### src/rtl/sfm_emu_pkg.sv
// Shared constants and state encoding for the serial-flash responder.
package sfm_emu_pkg;

   localparam logic [7:0] OP_READ = 8'h03;
   localparam logic [7:0] OP_PROG = 8'h82;
   localparam logic [7:0] OP_STAT = 8'hD7;

   typedef enum logic [2:0] {
      StIdle,
      StCmd,
      StAddr,
      StRead,
      StProg,
      StStat,
      StIgnore
   } sfm_state_e;

   localparam int unsigned STAT_RDY_BIT = 7;
   localparam int unsigned STAT_WP_BIT  = 6;

   function automatic logic [7:0] status_byte(input logic busy, input logic wp_b);
      logic [7:0] s;
      s               = 8'h00;
      s[STAT_RDY_BIT] = ~busy;
      s[STAT_WP_BIT]  = wp_b;
      return s;
   endfunction

endpackage

### src/rtl/sfm_emu_shifter.sv
// SCK edge detection, SI byte assembly and SO byte serialisation for the flash responder.
module sfm_emu_shifter (
   input  logic       CLKCMS,
   input  logic       RST_B,
   input  logic       clr,
   input  logic       SCK,
   input  logic       SI,
   input  logic       shift_en,
   input  logic       tx_step,
   input  logic [7:0] tx_byte,
   output logic       rise,
   output logic       fall,
   output logic       byte_done,
   output logic [7:0] rx_byte,
   output logic       tx_first,
   output logic       SO,
   output logic       SO_OE
);

   logic       sck_q;
   logic [6:0] rx_sr;
   logic [2:0] rx_cnt;
   logic [6:0] tx_sr;
   logic [2:0] tx_cnt;

   assign rise      = SCK & ~sck_q;
   assign fall      = ~SCK & sck_q;
   assign byte_done = shift_en & (rx_cnt == 3'd7);
   assign rx_byte   = {rx_sr, SI};
   assign tx_first  = (tx_cnt == 3'd0);

   always_ff @(posedge CLKCMS) begin
      if (!RST_B) begin
         sck_q  <= 1'b0;
         rx_sr  <= '0;
         rx_cnt <= '0;
         tx_sr  <= '0;
         tx_cnt <= '0;
         SO     <= 1'b0;
         SO_OE  <= 1'b0;
      end else begin
         sck_q <= SCK;
         if (clr) begin
            // Partial bytes in either direction are discarded.
            rx_cnt <= '0;
            tx_cnt <= '0;
            SO     <= 1'b0;
            SO_OE  <= 1'b0;
         end else begin
            if (shift_en) begin
               rx_sr  <= {rx_sr[5:0], SI};
               rx_cnt <= rx_cnt + 3'd1;
            end
            if (tx_step) begin
               if (tx_first) begin
                  SO    <= tx_byte[7];
                  tx_sr <= tx_byte[6:0];
               end else begin
                  SO    <= tx_sr[6];
                  tx_sr <= {tx_sr[5:0], 1'b0};
               end
               tx_cnt <= tx_cnt + 3'd1;
               SO_OE  <= 1'b1;
            end
         end
      end
   end

endmodule

### src/rtl/serfmem_emu.sv
// Serial-flash responder answering READ/PROGRAM/STATUS from a small byte array.
// Optional error counter built only when SFM_EMU_ERRCNT_EN is defined.
module serfmem_emu #(
   parameter int unsigned DEPTH       = 64,
   parameter int unsigned PROG_CYCLES = 256
) (
   input  logic       CLKCMS,
   input  logic       RST_B,
   input  logic       SCK,
   input  logic       CS_B,
   input  logic       SI,
   input  logic       WP_B,
   input  logic       FRST_B,
   output logic       SO,
   output logic       SO_OE,
   output logic       BUSY,
   output logic [7:0] ERRCNT
);
   import sfm_emu_pkg::*;

   localparam int unsigned AW = (DEPTH > 1) ? $clog2(DEPTH) : 1;
   localparam int unsigned CW = $clog2(PROG_CYCLES + 1);

   sfm_state_e    state_q;
   logic [AW-1:0] addr_q;
   logic [1:0]    abyte_q;
   logic          is_prog_q, prog_any_q, prog_blk_q, busy_q;
   logic [CW-1:0] busy_cnt_q;
   logic [7:0]    mem [DEPTH];

   logic       clr, rise, fall, shift_en, tx_step, tx_first, tx_load, byte_done, mem_we;
   logic [7:0] rx_byte, tx_byte;

   assign clr      = CS_B | ~FRST_B;
   assign shift_en = rise & ~clr;
   assign tx_step  = fall & ~clr & ((state_q == StRead) | (state_q == StStat));
   assign tx_load  = tx_step & tx_first;
   // A PROGRAM decoded while busy stays blocked even if BUSY drops mid-command.
   assign mem_we   = byte_done & (state_q == StProg) & WP_B & ~busy_q & ~prog_blk_q;
   assign BUSY     = busy_q;

   always_comb begin
      tx_byte = 8'hFF;
      if (state_q == StStat)  tx_byte = status_byte(busy_q, WP_B);
      else if (!busy_q)       tx_byte = mem[addr_q];
   end

   sfm_emu_shifter u_shifter (
      .CLKCMS    (CLKCMS),
      .RST_B     (RST_B),
      .clr       (clr),
      .SCK       (SCK),
      .SI        (SI),
      .shift_en  (shift_en),
      .tx_step   (tx_step),
      .tx_byte   (tx_byte),
      .rise      (rise),
      .fall      (fall),
      .byte_done (byte_done),
      .rx_byte   (rx_byte),
      .tx_first  (tx_first),
      .SO        (SO),
      .SO_OE     (SO_OE)
   );

   always_ff @(posedge CLKCMS) begin
      if (!RST_B) begin
         for (int i = 0; i < int'(DEPTH); i++) mem[i] <= 8'hFF;
      end else if (mem_we) begin
         mem[addr_q] <= rx_byte;
      end
   end

   always_ff @(posedge CLKCMS) begin
      if (!RST_B) begin
         state_q    <= StIdle;
         addr_q     <= '0;
         abyte_q    <= '0;
         is_prog_q  <= 1'b0;
         prog_any_q <= 1'b0;
         prog_blk_q <= 1'b0;
         busy_q     <= 1'b0;
         busy_cnt_q <= '0;
      end else if (!FRST_B) begin
         state_q    <= StIdle;
         prog_any_q <= 1'b0;
         prog_blk_q <= 1'b0;
         busy_q     <= 1'b0;
         busy_cnt_q <= '0;
      end else begin
         if (busy_q) begin
            if (busy_cnt_q == '0) busy_q <= 1'b0;
            else                  busy_cnt_q <= busy_cnt_q - CW'(1);
         end
         if (CS_B) begin
            state_q <= StIdle;
            if ((state_q == StProg) && prog_any_q && !prog_blk_q) begin
               busy_q     <= 1'b1;
               busy_cnt_q <= CW'(PROG_CYCLES - 1);
            end
         end else begin
            case (state_q)
               StIdle: state_q <= StCmd;
               StCmd: begin
                  if (byte_done) begin
                     abyte_q    <= '0;
                     prog_any_q <= 1'b0;
                     prog_blk_q <= busy_q;
                     is_prog_q  <= (rx_byte == OP_PROG);
                     case (rx_byte)
                        OP_READ, OP_PROG: state_q <= StAddr;
                        OP_STAT:          state_q <= StStat;
                        default:          state_q <= StIgnore;
                     endcase
                  end
               end
               StAddr: begin
                  if (byte_done) begin
                     abyte_q <= abyte_q + 2'd1;
                     if (abyte_q == 2'd2) begin
                        addr_q  <= rx_byte[AW-1:0];
                        state_q <= is_prog_q ? StProg : StRead;
                     end
                  end
               end
               // Advancing on each byte load is equivalent to advancing after each 8th bit.
               StRead: if (tx_load) addr_q <= addr_q + AW'(1);
               StProg: begin
                  if (byte_done) begin
                     addr_q     <= addr_q + AW'(1);
                     prog_any_q <= 1'b1;
                  end
               end
               default: ;
            endcase
         end
      end
   end

`ifdef SFM_EMU_ERRCNT_EN
   logic       err_evt;
   logic [7:0] errcnt_q;

   always_comb begin
      err_evt = 1'b0;
      if (FRST_B && CS_B) begin
         err_evt = (state_q == StCmd) | (state_q == StAddr) |
                   ((state_q == StProg) & ~prog_any_q);
      end else if (byte_done && (state_q == StCmd)) begin
         err_evt = ((rx_byte != OP_READ) && (rx_byte != OP_PROG) && (rx_byte != OP_STAT)) ||
                   ((rx_byte == OP_PROG) && busy_q);
      end
   end

   always_ff @(posedge CLKCMS) begin
      if (!RST_B)                             errcnt_q <= 8'h00;
      else if (err_evt && errcnt_q != 8'hFF)  errcnt_q <= errcnt_q + 8'd1;
   end

   assign ERRCNT = errcnt_q;
`else
   assign ERRCNT = 8'h00;
`endif

endmodule

### config.mk
export PLATFORM = asap7
export DESIGN_NAME = serfmem_emu
export DESIGN_NICKNAME = d
export VERILOG_FILES = /design/src/rtl/sfm_emu_pkg.sv /design/src/rtl/sfm_emu_shifter.sv /design/src/rtl/serfmem_emu.sv
export SDC_FILE = /design/constraint.sdc
export NUM_CORES = 1
export LEC_CHECK = 0
export BUFFER_PORTS_ARGS = -buffer_cell BUFx2_ASAP7_75t_R
export CAP_MARGIN = 0
export CORE_MARGIN = 2
export CORE_UTILIZATION = 40
export CORNER = TC
export DETAILED_ROUTE_END_ITERATION = 6
export PLACE_DENSITY = 0.61
export SYNTH_ARGS = -nofsm -noshare
export SYNTH_HDL_FRONTEND = slang
export SYNTH_SLANG_ARGS = --single-unit
### constraint.sdc
# times in ps, capacitances in fF
create_clock -name CLKCMS -period 490 [get_ports CLKCMS]
set_clock_uncertainty 20 [all_clocks]
set_input_delay 73.5 -clock CLKCMS [delete_from_list [all_inputs] [get_ports CLKCMS]]
set_output_delay 73.5 -clock CLKCMS [all_outputs]
set_load 1 [all_outputs]
### asap7_excerpts/config.mk
# From asap7/config.mk (excerpt)
# The design's config.mk overrides what is set with ?=.
export DONT_USE_CELLS          = *x1p*_ASAP7* *xp*_ASAP7*
export DONT_USE_CELLS          += SDF* ICG*
export PLACE_DENSITY ?= 0.60
export MIN_ROUTING_LAYER       ?= M2
export MIN_CLK_ROUTING_LAYER   ?= M4
export MAX_ROUTING_LAYER       ?= M7
### asap7_excerpts/tech.lef
# From asap7/lef/asap7_tech_1x_201209.lef (excerpt)
LAYER M2
  TYPE ROUTING ;
  DIRECTION HORIZONTAL ;
  WIDTH 0.018 ;
  PITCH 0.045 0.036 ;
END M2
LAYER M3
  TYPE ROUTING ;
  DIRECTION VERTICAL ;
  PITCH 0.036 ;
  WIDTH 0.018 ;
END M3
LAYER M4
  TYPE ROUTING ;
  DIRECTION HORIZONTAL ;
  PITCH 0.048 ;
  WIDTH 0.024 ;
END M4
LAYER M5
  TYPE ROUTING ;
  DIRECTION VERTICAL ;
  PITCH 0.048 ;
  WIDTH 0.024 ;
END M5
LAYER M6
  TYPE ROUTING ;
  DIRECTION HORIZONTAL ;
  PITCH 0.064 ;
  WIDTH 0.032 ;
END M6
LAYER M7
  TYPE ROUTING ;
  DIRECTION VERTICAL ;
  PITCH 0.064 ;
  WIDTH 0.032 ;
  TYPE ROUTING ;
  DIRECTION VERTICAL ;
END M7
# From asap7/lef/asap7sc7p5t_28_R_1x_220121a.lef (excerpt)
SITE asap7sc7p5t
  CLASS CORE ;
  SIZE 0.054 BY 0.270 ;
END asap7sc7p5t
### asap7_excerpts/setRC.tcl
# From asap7/setRC.tcl (excerpt)
# kohm/um and fF/um, for estimates until the routed wires are extracted.
set_layer_rc -layer M2 -resistance 4.62311E-02 -capacitance 1.84542E-01
set_layer_rc -layer M3 -resistance 3.63251E-02 -capacitance 1.53955E-01
set_layer_rc -layer M4 -resistance 2.03083E-02 -capacitance 1.89434E-01
set_layer_rc -layer M5 -resistance 1.93005E-02 -capacitance 1.71593E-01
set_layer_rc -layer M6 -resistance 1.18619E-02 -capacitance 1.76146E-01
set_layer_rc -layer M7 -resistance 1.25311E-02 -capacitance 1.47030E-01
set_wire_rc -signal -resistance 3.23151E-02 -capacitance 1.73323E-01
set_wire_rc -clock -resistance 5.13971E-02 -capacitance 1.44549E-01
### asap7_excerpts/cells.lib
/* Parts of the Liberty data used for synthesis and timing (excerpt, values as in the source).
   Cells: for some kinds of gate, the type with the most instances after synthesis of run 1. Some
   cells of the worst setup path after synthesis of run 1 are included. Delay tables are given for
   some arcs of that path, cut to the rows and columns near its slews and loads. Where several
   tables fit an arc's edges, the slowest sets its delay; tables that set no delay on this path are
   left out. The other tables are samples, cut to their first index points. Units and nominal
   conditions, the same in each file, are given once. Other cells, attributes and tables are
   omitted. */
/* asap7/lib/NLDM/asap7sc7p5t_AO_RVT_TT_nldm_211120.lib.gz */
library (asap7sc7p5t_AO_RVT_TT_nldm_211120) {
  delay_model : table_lookup;
  capacitive_load_unit (1,ff);
  leakage_power_unit : "1pW";
  time_unit : "1ps";
  voltage_unit : "1V";
  nom_temperature : 25;
  nom_voltage : 0.7;
  operating_conditions (PVT_0P7V_25C) {
    process : 1;
    temperature : 25;
    voltage : 0.7;
  }
  lu_table_template (delay_template_7x7_x1) {
    variable_1 : input_net_transition;
    variable_2 : total_output_net_capacitance;
  }
  cell (AOI21x1_ASAP7_75t_R) {
    area : 0.11664;
    leakage_power () {
      value : 126.959;
    }
    pin (Y) {
      direction : output;
      function : "(!A1 * !B) + (!A2 * !B)";
      timing () {
        related_pin : "B";
        timing_sense : negative_unate;
        timing_type : combinational;
        when : "(A1 * !A2)";
        cell_rise (delay_template_7x7_x1) {
          index_1 ("10, 20, 40");
          index_2 ("0.36, 0.72");
          values ( \
            "10.3047, 11.7541", \
            "13.0771, 14.8806", \
            "16.8376, 19.17" \
          );
        }
      }
    }
    pin (A1) {
      direction : input;
      capacitance : 1.11252;
    }
    pin (A2) {
      direction : input;
      capacitance : 0.963289;
    }
    pin (B) {
      direction : input;
      capacitance : 1.13437;
    }
  }
}
/* asap7/lib/NLDM/asap7sc7p5t_INVBUF_RVT_TT_nldm_220122.lib.gz */
library (asap7sc7p5t_INVBUF_RVT_TT_nldm_211120) {
  lu_table_template (delay_template_7x7_x1) {
    variable_1 : input_net_transition;
    variable_2 : total_output_net_capacitance;
  }
  cell (BUFx6f_ASAP7_75t_R) {
    area : 0.1458;
    pin (Y) {
      direction : output;
      function : "A";
      timing () {
        related_pin : "A";
        timing_sense : positive_unate;
        timing_type : combinational;
        cell_rise (delay_template_7x7_x1) {
          index_1 ("10, 20");
          index_2 ("2.88, 5.76, 11.52, 23.04");
          values ( \
            "16.4199, 18.8364, 23.095, 31.0416", \
            "19.7255, 22.1322, 26.3731, 34.3126" \
          );
        }
      }
    }
    pin (A) {
      direction : input;
      capacitance : 1.20287;
    }
  }
}
/* asap7/lib/NLDM/asap7sc7p5t_SEQ_RVT_TT_nldm_220123.lib */
library (asap7sc7p5t_SEQ_RVT_TT_nldm_220123) {
  power_lut_template (passive_power_template_7x1) {
    variable_1 : input_transition_time;
  }
  cell (DFFHQNx1_ASAP7_75t_R) {
    area : 0.2916;
    leakage_power () {
      value : 229.737;
    }
    pin (QN) {
      direction : output;
      function : "IQN";
    }
    pin (CLK) {
      direction : input;
      capacitance : 0.474736;
      internal_power () {
        when : "(!D * !QN)";
        fall_power (passive_power_template_7x1) {
          index_1 ("5, 10, 20");
          values ( \
            "0.573837, 0.570405, 0.564506" \
          );
        }
      }
    }
    pin (D) {
      direction : input;
      capacitance : 0.558822;
    }
    ff (IQN,IQNN) {
      clocked_on : "CLK";
      next_state : "!D";
    }
  }
}
/* asap7/lib/NLDM/asap7sc7p5t_SIMPLE_RVT_TT_nldm_211120.lib.gz */
library (asap7sc7p5t_SIMPLE_RVT_TT_nldm_211120) {
  lu_table_template (delay_template_7x7_x1) {
    variable_1 : input_net_transition;
    variable_2 : total_output_net_capacitance;
  }
  cell (AND2x2_ASAP7_75t_R) {
    area : 0.08748;
    pin (Y) {
      direction : output;
      function : "(A * B)";
      timing () {
        related_pin : "B";
        timing_sense : positive_unate;
        timing_type : combinational;
        cell_rise (delay_template_7x7_x1) {
          index_1 ("5, 10");
          index_2 ("1.44, 2.88, 5.76");
          values ( \
            "19.3874, 22.9997, 29.2926", \
            "21.042, 24.6474, 30.9179" \
          );
        }
      }
    }
    pin (A) {
      direction : input;
      capacitance : 0.483326;
    }
    pin (B) {
      direction : input;
      capacitance : 0.526322;
    }
  }
  cell (AND3x1_ASAP7_75t_R) {
    area : 0.08748;
    leakage_power () {
      value : 100.76;
    }
    pin (Y) {
      direction : output;
      function : "(A * B * C)";
      timing () {
        related_pin : "C";
        timing_sense : positive_unate;
        timing_type : combinational;
        cell_fall (delay_template_7x7_x1) {
          index_1 ("20, 40, 80");
          index_2 ("0.72, 1.44");
          values ( \
            "20.4921, 23.1757", \
            "25.9776, 28.7748", \
            "33.5416, 36.483" \
          );
        }
      }
    }
    pin (A) {
      direction : input;
      capacitance : 0.589755;
    }
    pin (B) {
      direction : input;
      capacitance : 0.553015;
    }
    pin (C) {
      direction : input;
      capacitance : 0.55229;
    }
  }
  cell (AND4x1_ASAP7_75t_R) {
    area : 0.10206;
    pin (Y) {
      direction : output;
      function : "(A * B * C * D)";
      timing () {
        related_pin : "B";
        timing_sense : positive_unate;
        timing_type : combinational;
        cell_rise (delay_template_7x7_x1) {
          index_1 ("20, 40");
          index_2 ("1.44, 2.88, 5.76");
          values ( \
            "35.3909, 42.3627, 54.6418", \
            "39.8292, 46.6872, 59.0501" \
          );
        }
      }
    }
    pin (A) {
      direction : input;
      capacitance : 0.59462;
    }
    pin (B) {
      direction : input;
      capacitance : 0.552521;
    }
    pin (C) {
      direction : input;
      capacitance : 0.549304;
    }
    pin (D) {
      direction : input;
      capacitance : 0.567779;
    }
  }
  cell (NAND2x2_ASAP7_75t_R) {
    area : 0.1458;
    pin (Y) {
      direction : output;
      function : "(!A) + (!B)";
      timing () {
        related_pin : "B";
        timing_sense : negative_unate;
        timing_type : combinational;
        cell_fall (delay_template_7x7_x1) {
          index_1 ("20, 40");
          index_2 ("1.44, 2.88, 5.76");
          values ( \
            "10.3667, 13.2746, 17.8812", \
            "13.0418, 17.0663, 23.338" \
          );
        }
      }
    }
    pin (A) {
      direction : input;
      capacitance : 1.92205;
    }
    pin (B) {
      direction : input;
      capacitance : 2.03952;
    }
  }
}
# Use of the excerpt's cells after synthesis of run 1
# synth_cells_by_type
lib_cell	count	total_area_um2
DFFHQNx1	565	164.754
AND3x1	558	48.814
AOI21x1	509	59.370
AND2x2	86	7.523
NAND2x2	25	3.645
BUFx6f	20	2.916
AND4x1	11	1.123
types not in the excerpt (35)	1298	123.259
total	3072	411.404

# Cell delays on the worst setup path before layout of run 1
# Ideal clock, no wire load.
# synth_path_start
path_kind	input-to-reg
input_arrival_ps	73.5
# synth_arcs
lib_cell	arc	edges	input_slew_ps	fanout	load_cap_fF	arc_delay_ps
AND2x2	B -> Y	rise -> rise	0.0	3	1.57	18.1
AND4x1	C -> Y	rise -> rise	12.5	4	2.65	40.6
AND4x1	B -> Y	rise -> rise	31.1	4	2.21	41.6
AND3x1	B -> Y	rise -> rise	27.6	1	1.20	30.4
BUFx6f	A -> Y	rise -> rise	17.8	7	7.27	22.5
BUFx6f	A -> Y	rise -> rise	15.1	10	16.64	28.3
NAND2x2	B -> Y	rise -> fall	28.7	8	4.36	17.7
AND3x1	C -> Y	fall -> fall	21.6	1	1.13	22.5
AOI21x1	B -> Y	fall -> rise	11.1	1	0.56	11.4
# synth_path_end
arrival_time_ps	306.5
t_required_ps	448.9
setup_slack_ps	142.4

==> results.cfg, run 1 <==
[power]
p_seq_frac = 0.539
power.internal_uw = 1964
finalPower_uw = 2540
power_switching_share = 0.2267
power_frac_comb = 0.028
power.density_mw_per_mm2 = 6032
p_switching_uw = 575.8
pwr-share-clk = 0.434
ir_drop_uv = 4389
leakage_uw = 0.4424

[job]
maxCapViolCount = 0

[layout]
nets = 2934
drive_gt1_frac = 0.2253
fill_cells = 4698
area_growth_pct = 2.360
multiInputGateArea_um2 = 216.0
layout.cells.non_filler = 3248
num_antenna_cells = 0
regArea_um2 = 165.0

[detailed_routing]
drt-wirelength-per-cell_um = 3.127
ant_nets = 0
drt_iter0_markers = 902
wl_mm = 10.16
vias_per_cell = 8.832
drc = 0
first_pass_iters = 4
vias = 28687

[global_route]
grt_overflow = 0
grt_pass1_wl_mm = 14.94
grt_usage = 0.08948
grt_pass1_vias = 25298
grt_max_degree = 180

[clocking]
cts_root_buf = BUFx8
ctsHtreeMaxLevel = 2
cts_tree = built
numCtsBuffers = 34
postCtsSetupRepairBufs = 0
cts.path.max_buffers = 3
insertion_delay_ps = 95
clk_pin_slew_ps = 17
clock-sinks = 565

[min_path]
min_path_cells = 2
hold_class = primary input to flop
worstHoldStart = SI
holdPathEnd = mem[47][0]$_SDFFCE_PN1P_

[timing]
finalHoldViolations = 0
setup_viol = 0
rsz0062_at_grt = no
worst_hold_slack_ps = 12.49
finalCritPeriodShare = 0.9516
tightest_slew_ps = 339.8
fin_crit_ps = 466.3
setup_slack_ps = 23.71
slew_headroom = -0.06193
finalSetupTns_ps = 0
fmax_ghz = 2.145
drv_slew = 33

[yosys]
synth.top_cell.area_share = 0.4005
synth-seq-area-share = 0.4005
avgSynthCellArea_um2 = 0.1339
yosysWarningCount = 1
synth_area_leaders = DFFHQNx1 (40%), AOI21x1 (14%), AND3x1 (12%), OA211x2 (5.8%), NAND2x1 (4.6%)
synthCells = 3072
synth_fa_ha_area_frac = 0
synth_comb_area_leader = compound AO/OA/AOI/OAI gates
synth_compound_gate_area_share = 0.2643
netlist_area_um2 = 411.4
ys_ff_latch = 565
synth_cell_type_count = 42
yosys.area.top_type = DFFHQNx1
synth_xor_area_frac = 0.004288
synthSimpleGateAreaFrac = 0.2565

[worst_setup_path]
path_cells = BUFx10 -> OA211x2 -> OA21x2 -> OA211x2 -> OR4x1 -> OA221x2 -> OA21x2
crit_path_end_kind = flop
worstPathArrival_ps = 531
r2r-end = u_shifter.tx_sr[2]$_SDFFE_PN0P_
max_stage_delay_ps = 95
ff2ff_setup_slack_ps = 24
critPathTopFamily = compound AO/OA/AOI/OAI gates
crit_path_max_fanout = 70
crit_type = flop to flop
crit_required_ps = 555
critPathBufInv = 1
reg2regPathDepth = 7
crit_path_top_delay_cell = DFFHQNx3
cp-start-kind = flop

[outcome]
status = finished, violations left
violations = slew limit

[placement]
hpwl_mm = 6.465
pre_cts_ws_ps = 64.68
dpl.cell_count = 3182
place.gp.congestion = 0.6130
io_buffer_count = 9

[floorplan]
die_y_um = 36.07
io_pins = 18
die_w_um = 36.07
fp-row-count = 118
start_util = 0.4039
design.die.area_mm2 = 0.001301
core-area_mm2 = 0.001019
==> kinds of logic (layout without fill, tap and decap cells) <==
family,Yosys count,count (layout)
AOI/OAI and AO/OA,921,921
xor gates and xnor gates,11,11
buffers and inverters,444,317
DFF,565,565
other,1,8
and+or+nand+nor,1130,1130
==> sequential cells by signal, indices dropped and copies added (netlist names), 3 cells and up, named ones only <==
name and cells:
u_shifter.tx_sr 7, busy_cnt_q 9, addr_q 6, mem 512
u_shifter.tx_cnt 3, state_q 3, u_shifter.rx_cnt 3, u_shifter.rx_sr 7
==> worst reg2reg max path: cells and delay by family, from the launching register on <==
kind | cells | stage delay, ps
AND/OR/NAND/NOR | 1 | 41
buffers and inverters | 1 | 45
AO/OA/AOI/OAI | 5 | 257
flip-flops | 1 | 95
==> cells in the mapped netlist <==
| master | number |
|---|---|
| AND2x2 | 86 |
| AND2x4 | 64 |
| AND3x1 | 558 |
| AND4x1 | 11 |
| AND5x1 | 5 |
| AO21x1 | 70 |
| AO221x1 | 3 |
| AO22x1 | 1 |
| AO32x1 | 3 |
| AO33x2 | 5 |
| AOI211x1 | 53 |
| AOI21x1 | 509 |
| AOI221x1 | 2 |
| BUFx12f | 6 |
| BUFx2 | 198 |
| BUFx3 | 33 |
| BUFx4f | 7 |
| BUFx6f | 20 |
| DFFHQNx1 | 565 |
| INVx1 | 177 |
| INVx2 | 1 |
| INVx3 | 1 |
| INVx4 | 1 |
| NAND2x1 | 218 |
| NAND2x2 | 25 |
| NAND3x1 | 2 |
| NOR2x1 | 19 |
| NOR2x2 | 1 |
| OA211x2 | 203 |
| OA21x2 | 47 |
| OA221x2 | 1 |
| OA22x2 | 1 |
| OA31x2 | 1 |
| OA33x2 | 9 |
| OAI21x1 | 13 |
| OR2x2 | 60 |
| OR3x1 | 22 |
| OR4x1 | 51 |
| OR5x1 | 8 |
| TIELOx1 | 1 |
| XNOR2x2 | 9 |
| XOR2x2 | 2 |
==> metal layers <==
metal  wire length, um  vias to the layer above  global-route usage  share of wire
M1                   -                    10481                   -              -
M2                3965                    16394              0.2155           0.39
M3                5121                     1698              0.1874           0.50
M4                 907                      112             0.01695          0.089
M5                 161                        2             0.01258          0.016
M6                   0                        0                   0              0
M7                   0                        -                   0              0
==> final cells by class <==
| type | count | area share |
|---|---|---|
| clock buffer | 50 | 0.03196 |
| clock inverter | 11 | 0.003601 |
| inverter | 180 | 0.01911 |
| multi-input combinational | 2062 | 0.5130 |
| sequential | 565 | 0.3919 |
| tap | 296 | 0.02050 |
| tie | 8 | 0.0008309 |
| timing repair buffer | 76 | 0.01918 |
==> power by group through the flow <==
stage                     clock, uW  combinational [uW]  sequential, uW
after floorplan                   0                65.1            1410
after global placement            0                68.0            1410
after detailed placement          0                68.5            1410
after CTS                      1110                69.1            1370
after global routing           1150                73.2            1370
final                          1100                70.4            1370
==> stage by stage <==
step / util / cell area [um^2]
finish: 0.4135 / 421.1
global placement: 0.3980 / 405.4
floorplan: - / 411.7
global route: 0.4135 / 421.1
CTS: 0.4130 / 420.7
detailed placement: 0.3980 / 405.4
==> worst max path at each step <==
stage | start | cells after the start | end
after global routing | flop | 7 | u_shifter.tx_sr[2]$_SDFFE_PN0P_
after detailed placement | flop | 8 | u_shifter.tx_sr[6]$_SDFFE_PN0P_
final | flop | 7 | u_shifter.tx_sr[2]$_SDFFE_PN0P_
after global placement | flop | 8 | u_shifter.tx_sr[6]$_SDFFE_PN0P_
after CTS | flop | 8 | u_shifter.tx_sr[6]$_SDFFE_PN0P_
after floorplan | SCK | 9 | mem[47][1]$_SDFFCE_PN1P_
==> layout by cell type (no fill, tap or decap), types with 22 or more instances in the layout <==
| master | n |
|---|---|
| AND2x2 | 86 |
| AND2x4 | 64 |
| AND3x1 | 558 |
| AO21x1 | 70 |
| AOI211x1 | 53 |
| AOI21x1 | 509 |
| BUFx16f | 30 |
| BUFx3 | 46 |
| DFFHQNx1 | 556 |
| INVx1 | 175 |
| NAND2x1 | 218 |
| NAND2x2 | 25 |
| OA211x2 | 203 |
| OA21x2 | 47 |
| OR2x2 | 60 |
| OR3x1 | 22 |
| OR4x1 | 51 |
==> what timing repair did <==
action,CTS,global route
gates resized for setup,0,0
hold endpoints to repair,2,0
hold buffers,4,0
No activity file was read; power rests on OpenSTA's default activity.
==> inputs of run 2 (changes only) <==
--- a/config.mk
+++ b/config.mk
@@ -5,11 +5,13 @@
 export SDC_FILE = /design/constraint.sdc
 export NUM_CORES = 1
 export LEC_CHECK = 0
+export ABC_AREA = 1
 export BUFFER_PORTS_ARGS = -buffer_cell BUFx2_ASAP7_75t_R
 export CAP_MARGIN = 0
 export CORE_MARGIN = 2
 export CORE_UTILIZATION = 40
 export CORNER = TC
+export CTS_CLUSTER_SIZE = 24
 export DETAILED_ROUTE_END_ITERATION = 6
 export PLACE_DENSITY = 0.61
 export SYNTH_ARGS = -nofsm -noshare
==> run 2 against run 1 <==
- the flow now finishes without violations
- flip-flop and latch count unchanged
- combinational power increased by 39%
- via count increased by 7.2%
- synthesized area increased by 8.6%
- utilization about the same
- worst hold slack improved by 0.83 ps
- sequential power about the same
- maximum frequency increased by 8.5%
- power increased by 1.4%
- first-iteration DRC count decreased by 31%
- final cell count increased by 15%
- critical endpoint is now mem[38][4]$_SDFFCE_PN1P_
==> results.cfg, run 2 <==
[outcome]
status = completed

[floorplan]
fp-row-count = 123
start_util = 0.4033
core-area_mm2 = 0.001108
die_y_um = 37.43
die_w_um = 37.43
design.die.area_mm2 = 0.001401
io_pins = 18

[yosys]
async_flop_share = 0
synth-seq-area-share = 0.3686
ys_ff_latch = 565
synth_compound_gate_area_share = 0.2560
synth_cell_type_count = 37
synthSimpleGateAreaFrac = 0.2959
synthCells = 3570
synth_comb_area_leader = simple AND/OR/NAND/NOR gates
synth_xor_area_frac = 0.001077
synth_commonest_cells = NOR2x1 (697), DFFHQNx1 (565), AND3x1 (444)
ys.flop_type = DFFHQNx1
synth_area_leaders = DFFHQNx1 (37%), NOR2x1 (14%), AOI21x1 (11%), AND3x1 (8.7%), OAI21x1 (7.5%)
yosysMostFrequentCell = NOR2x1
yosys.area.top_type = DFFHQNx1
netlist_area_um2 = 446.9
yosysWarningCount = 1
synth.top_cell.area_share = 0.3686
avgSynthCellArea_um2 = 0.1252
synth_fa_ha_area_frac = 0

[layout]
final_cell_mix = NOR2x1 (697), DFFHQNx1 (554), AND3x1 (444)
nets = 3405
regMostFlops = mem
drive_gt1_frac = 0.1204
area_growth_pct = 2.453
reg_top3 = mem: 512 flops, busy_cnt_q: 9 flops
regArea_um2 = 165.0
largest_register_ffs = 512
layout.cells.non_filler = 3731
fin_area_um2 = 457.9
num_antenna_cells = 0
multiInputGateArea_um2 = 247.1
fill_cells = 5340
final_common_cell = NOR2x1

[clocking]
insertion_delay_ps = 95
postCtsSetupRepairBufs = 0
clk_pin_slew_ps = 16
numCtsBuffers = 35
cts_root_buf = BUFx8
cts.path.max_buffers = 3
cts_tree = built
ctsHtreeMaxLevel = 2
clock-sinks = 565

[timing]
worst_hold_slack_ps = 13.32
tightest_slew_ps = 311.5
fmax_ghz = 2.327
drv_slew = 0
fin_crit_ps = 429.7
finalSetupTns_ps = 0
finalCritPeriodShare = 0.8770
finalHoldViolations = 0
rsz0062_at_grt = no
setup_viol = 0
slew_headroom = 0.02665

[placement]
place_area_um2 = 443.0
dpl.cell_count = 3666
hpwl_mm = 6.966
io_buffer_count = 9
place.gp.congestion = 0.5753

[detailed_routing]
wl_mm = 11.29
drt-wirelength-per-cell_um = 3.025
ant_nets = 0
vias = 30766
drt_iter0_markers = 623
vias_per_cell = 8.246
drc = 0
first_pass_iters = 4

[global_route]
grt_pass1_vias = 26449
grt_pass1_wl_mm = 16.43
grt_max_degree = 120
grt_usage = 0.09427
grt_overflow = 0

[min_path]
hold_class = primary input to flop

[power]
ir_drop_uv = 2906
power.density_mw_per_mm2 = 5623
finalPower_uw = 2575
leakage_uw = 0.4626

[worst_setup_path]
crit_required_ps = 550
worstPathArrival_ps = 490
crit_type = flop to flop
cp-start-kind = flop
crit_path_max_fanout = 12
crit_path_end_kind = flop

[job]
maxCapViolCount = 0
-- run 2: final timing paths --
check | start | end | slack (ps) | cells past startpoint
max | state_q[2]$_SDFFE_PP0P_ | mem[38][4]$_SDFFCE_PN1P_ | 60 | 7
min | FRST_B | busy_cnt_q[6]$_SDFF_PN0_ | 13 | 3
max reg2reg | state_q[2]$_SDFFE_PP0P_ | mem[38][4]$_SDFFCE_PN1P_ | 60 | 7
min reg2reg | mem[15][6]$_SDFFCE_PN1P_ | mem[15][6]$_SDFFCE_PN1P_ | 32 | 1
-- run 2: cell type report --
| type | instances | area share |
|---|---|---|
| flip-flops and latches | 565 | 0.3603 |
| well taps | 308 | 0.01961 |
| inverters | 226 | 0.02219 |
| tie cells | 8 | 0.0007642 |
| multi-input cells | 2460 | 0.5397 |
| clock buffers | 58 | 0.03085 |
| clock inverters | 4 | 0.001242 |
| repair buffers | 102 | 0.02531 |
-- run 2: repair_timing --
action	4_1_cts	5_1_grt
resized for setup	0	0
hold buffers	3	0
endpoints found under the hold margin	2	0
-- run 2: through the flow --
step,worst slack (ps),util
global placement,33.46,0.3997
CTS,68.09,0.4132
finish,60.28,0.4132
detailed placement,31.84,0.3997
floorplan,130.3,-
global route,55.64,0.4132
-- run 2: worst max-delay path, cell delays in order, from the launching register on --
cell and delay (ps):
DFFHQNx1 57, INVx1 29, AND3x1 54, NAND3x2 43, OR3x1 86, OAI21x1 72, NOR2x1 27, NOR2x1 15
-- run 2: cells by family after synthesis --
group / Yosys count
AND/OR/NAND/NOR: 1466
AO/OA/AOI/OAI: 991
flip-flops: 565
buffers and inverters: 544
XOR/XNOR: 3
other: 1
-- run 2: layer usage --
layer | track usage | wire length [um] | vias to the layer above
M1 | - | - | 11531
M2 | 0.2393 | 4650 | 17473
M3 | 0.1889 | 5471 | 1621
M4 | 0.01612 | 971 | 141
M5 | 0.01249 | 192 | 0
M6 | 0 | 0 | 0
M7 | 0 | 0 | -
-- run 2: where the power goes --
group	leakage, uW	internal, uW	switching, uW
Clock	0.0221	600	507
Combinational	0.320	18.7	78.9
Sequential	0.121	1370	3.69
Total	0.463	1980	590
==> inputs of run 3 (changes only) <==
--- a/config.mk
+++ b/config.mk
@@ -9,11 +9,11 @@
 export BUFFER_PORTS_ARGS = -buffer_cell BUFx2_ASAP7_75t_R
 export CAP_MARGIN = 0
 export CORE_MARGIN = 2
-export CORE_UTILIZATION = 40
+export CORE_UTILIZATION = 45
 export CORNER = TC
 export CTS_CLUSTER_SIZE = 24
 export DETAILED_ROUTE_END_ITERATION = 6
-export PLACE_DENSITY = 0.61
+export PLACE_DENSITY = 0.66
 export SYNTH_ARGS = -nofsm -noshare
 export SYNTH_HDL_FRONTEND = slang
 export SYNTH_SLANG_ARGS = --single-unit
==> run 3 against run 2 <==
- the run now ends with slew limit unresolved
- clock power fell by 7%
- highest routed layer unchanged
- via count is 0.33% lower
- combinational power decreased by 2.6%
- critical path type unchanged
==> results.cfg, run 3 (synthesis gave the netlist of run 2 again) <==
[layout]
utilization = 0.4625
regMostFlops = mem
nets = 3395
num_antenna_cells = 0
final_common_cell = NOR2x1
reg_top3 = mem: 512 flops, busy_cnt_q: 9 flops
final_cell_mix = NOR2x1 (697), DFFHQNx1 (554), AND3x1 (444)
drive_gt1_frac = 0.1170
area_growth_pct = 1.860
largest_register_ffs = 512

[floorplan]
core-area_um2 = 984.3
die_w_um = 35.51
fp-row-count = 116
design.die.area_mm2 = 0.001261
start_util = 0.4541
die_y_um = 35.51
io_pins = 18

[detailed_routing]
vias_per_cell = 8.285
wirelength_m2_mm = 4.480
drt_iter0_markers = 589
vias = 30664
wl_mm = 10.92
ant_nets = 0
drt-wirelength-per-cell_um = 2.951
first_pass_iters = 4
wl_m3_mm = 5.302
drc = 0
wl_m4_um = 970

[timing]
tightest_slew_ps = 336.4
finalCritPeriodShare = 0.8689
finalHoldViolations = 0
setup_viol = 0
finalSetupTns_ps = 0
slew_headroom = -0.05119
rsz0062_at_grt = no
fmax_ghz = 2.349
drv_slew = 43
fin_crit_ps = 425.7

[clocking]
numCtsBuffers = 31
clk_pin_slew_ps = 18
cts.path.max_buffers = 3
cts_tree = built
cts_root_buf = BUFx8
clock-sinks = 565
insertion_delay_ps = 108
ctsHtreeMaxLevel = 1

[worst_setup_path]
max_stage_delay_ps = 86
cp-start-kind = flop
worstPathArrival_ps = 488
crit_path_frequent_cell = OAI21x1
path_cells = INVx4 -> BUFx24 -> OAI21x1 -> OAI21x1 -> AOI21x1 -> NOR2x1 -> NOR2x1 -> OAI21x1 -> NOR2x1 -> OAI21x1 -> AOI21x1
crit_path_top_delay_cell = DFFHQNx3
crit_required_ps = 552
crit_type = flop to flop
crit_path_end_kind = flop
crit_path_max_fanout = 89
reg2regPathDepth = 11

[placement]
place.gp.congestion = 0.5804
hpwl_mm = 6.707
io_buffer_count = 9

[job]
maxCapViolCount = 0

[global_route]
grt_max_degree = 136
grt_pass1_vias = 26247
grt_pass1_wl_mm = 16.02
grt_overflow = 0
grt_usage = 0.09975

[power]
ir_drop_uv = 3235
leakage_uw = 0.4580
finalPower_uw = 2497
power.density_mw_per_mm2 = 5485

[outcome]
violations = slew limit
status = finished, violations left

[min_path]
min_path_cells = 5
hold_class = primary input to flop
[run 3: worst max-delay path: cells and delay by family (launching register included)]
kind,cells,cell delay (ps)
AND/OR/NAND/NOR,3,57
buffers and inverters,2,52
flip-flops,1,86
AO/OA/AOI/OAI,6,116
[run 3: final cells by class]
type	count	area (um^2)
Fill cell	4890	529.1
Multi-Input combinational cell	2460	247.1
Sequential cell	565	165.0
Clock buffer	50	12.71
Timing Repair Buffer	96	11.01
Inverter	226	10.16
Tap cell	291	8.486
Clock inverter	5	0.3645
Tie cell	8	0.3499
[run 3: final timing paths]
check / from / endpoint / slack, ps
setup / recovery: flop / u_shifter.tx_sr[1]$_SDFFE_PN0P_ / 64
hold / removal: WP_B / u_shifter.tx_sr[6]$_SDFFE_PN0P_ / 11
setup reg to reg: flop / u_shifter.tx_sr[1]$_SDFFE_PN0P_ / 64
hold reg to reg: mem[15][6]$_SDFFCE_PN1P_ / mem[15][6]$_SDFFCE_PN1P_ / 31
[run 3: what timing repair did]
action | CTS | global route
setup buffers | 0 | 0
gates resized for setup | 0 | 0
endpoints found under the hold margin | 12 | 0
hold buffers | 7 | 0
[run 3: per-stage QoR]
step	cell area (um^2)	worst slack (ps)	cells	hold WS [ps]
global route	455.2	55.13	3701	4.622
global placement	441.2	31.13	3638	31.64
CTS	454.8	72.17	3700	4.679
detailed placement	441.2	24.95	3638	31.21
floorplan	447.2	130.3	3577	29.21
finish	455.2	64.26	3701	10.92
[run 3: layer usage]
layer	track usage	part of all wire	vias up
M7	0	0	-
M6	0	0	0
M5	0.01124	0.015	0
M4	0.01474	0.089	107
M3	0.2006	0.49	1739
M2	0.2561	0.41	17310
M1	-	-	11508
[run 3: power by group]
group	total [uW]	switching (uW)	internal, uW
clock	1030	489	543
sequential	1370	7.11	1360
combinational	95.4	75.0	20.0
total	2500	571	1930
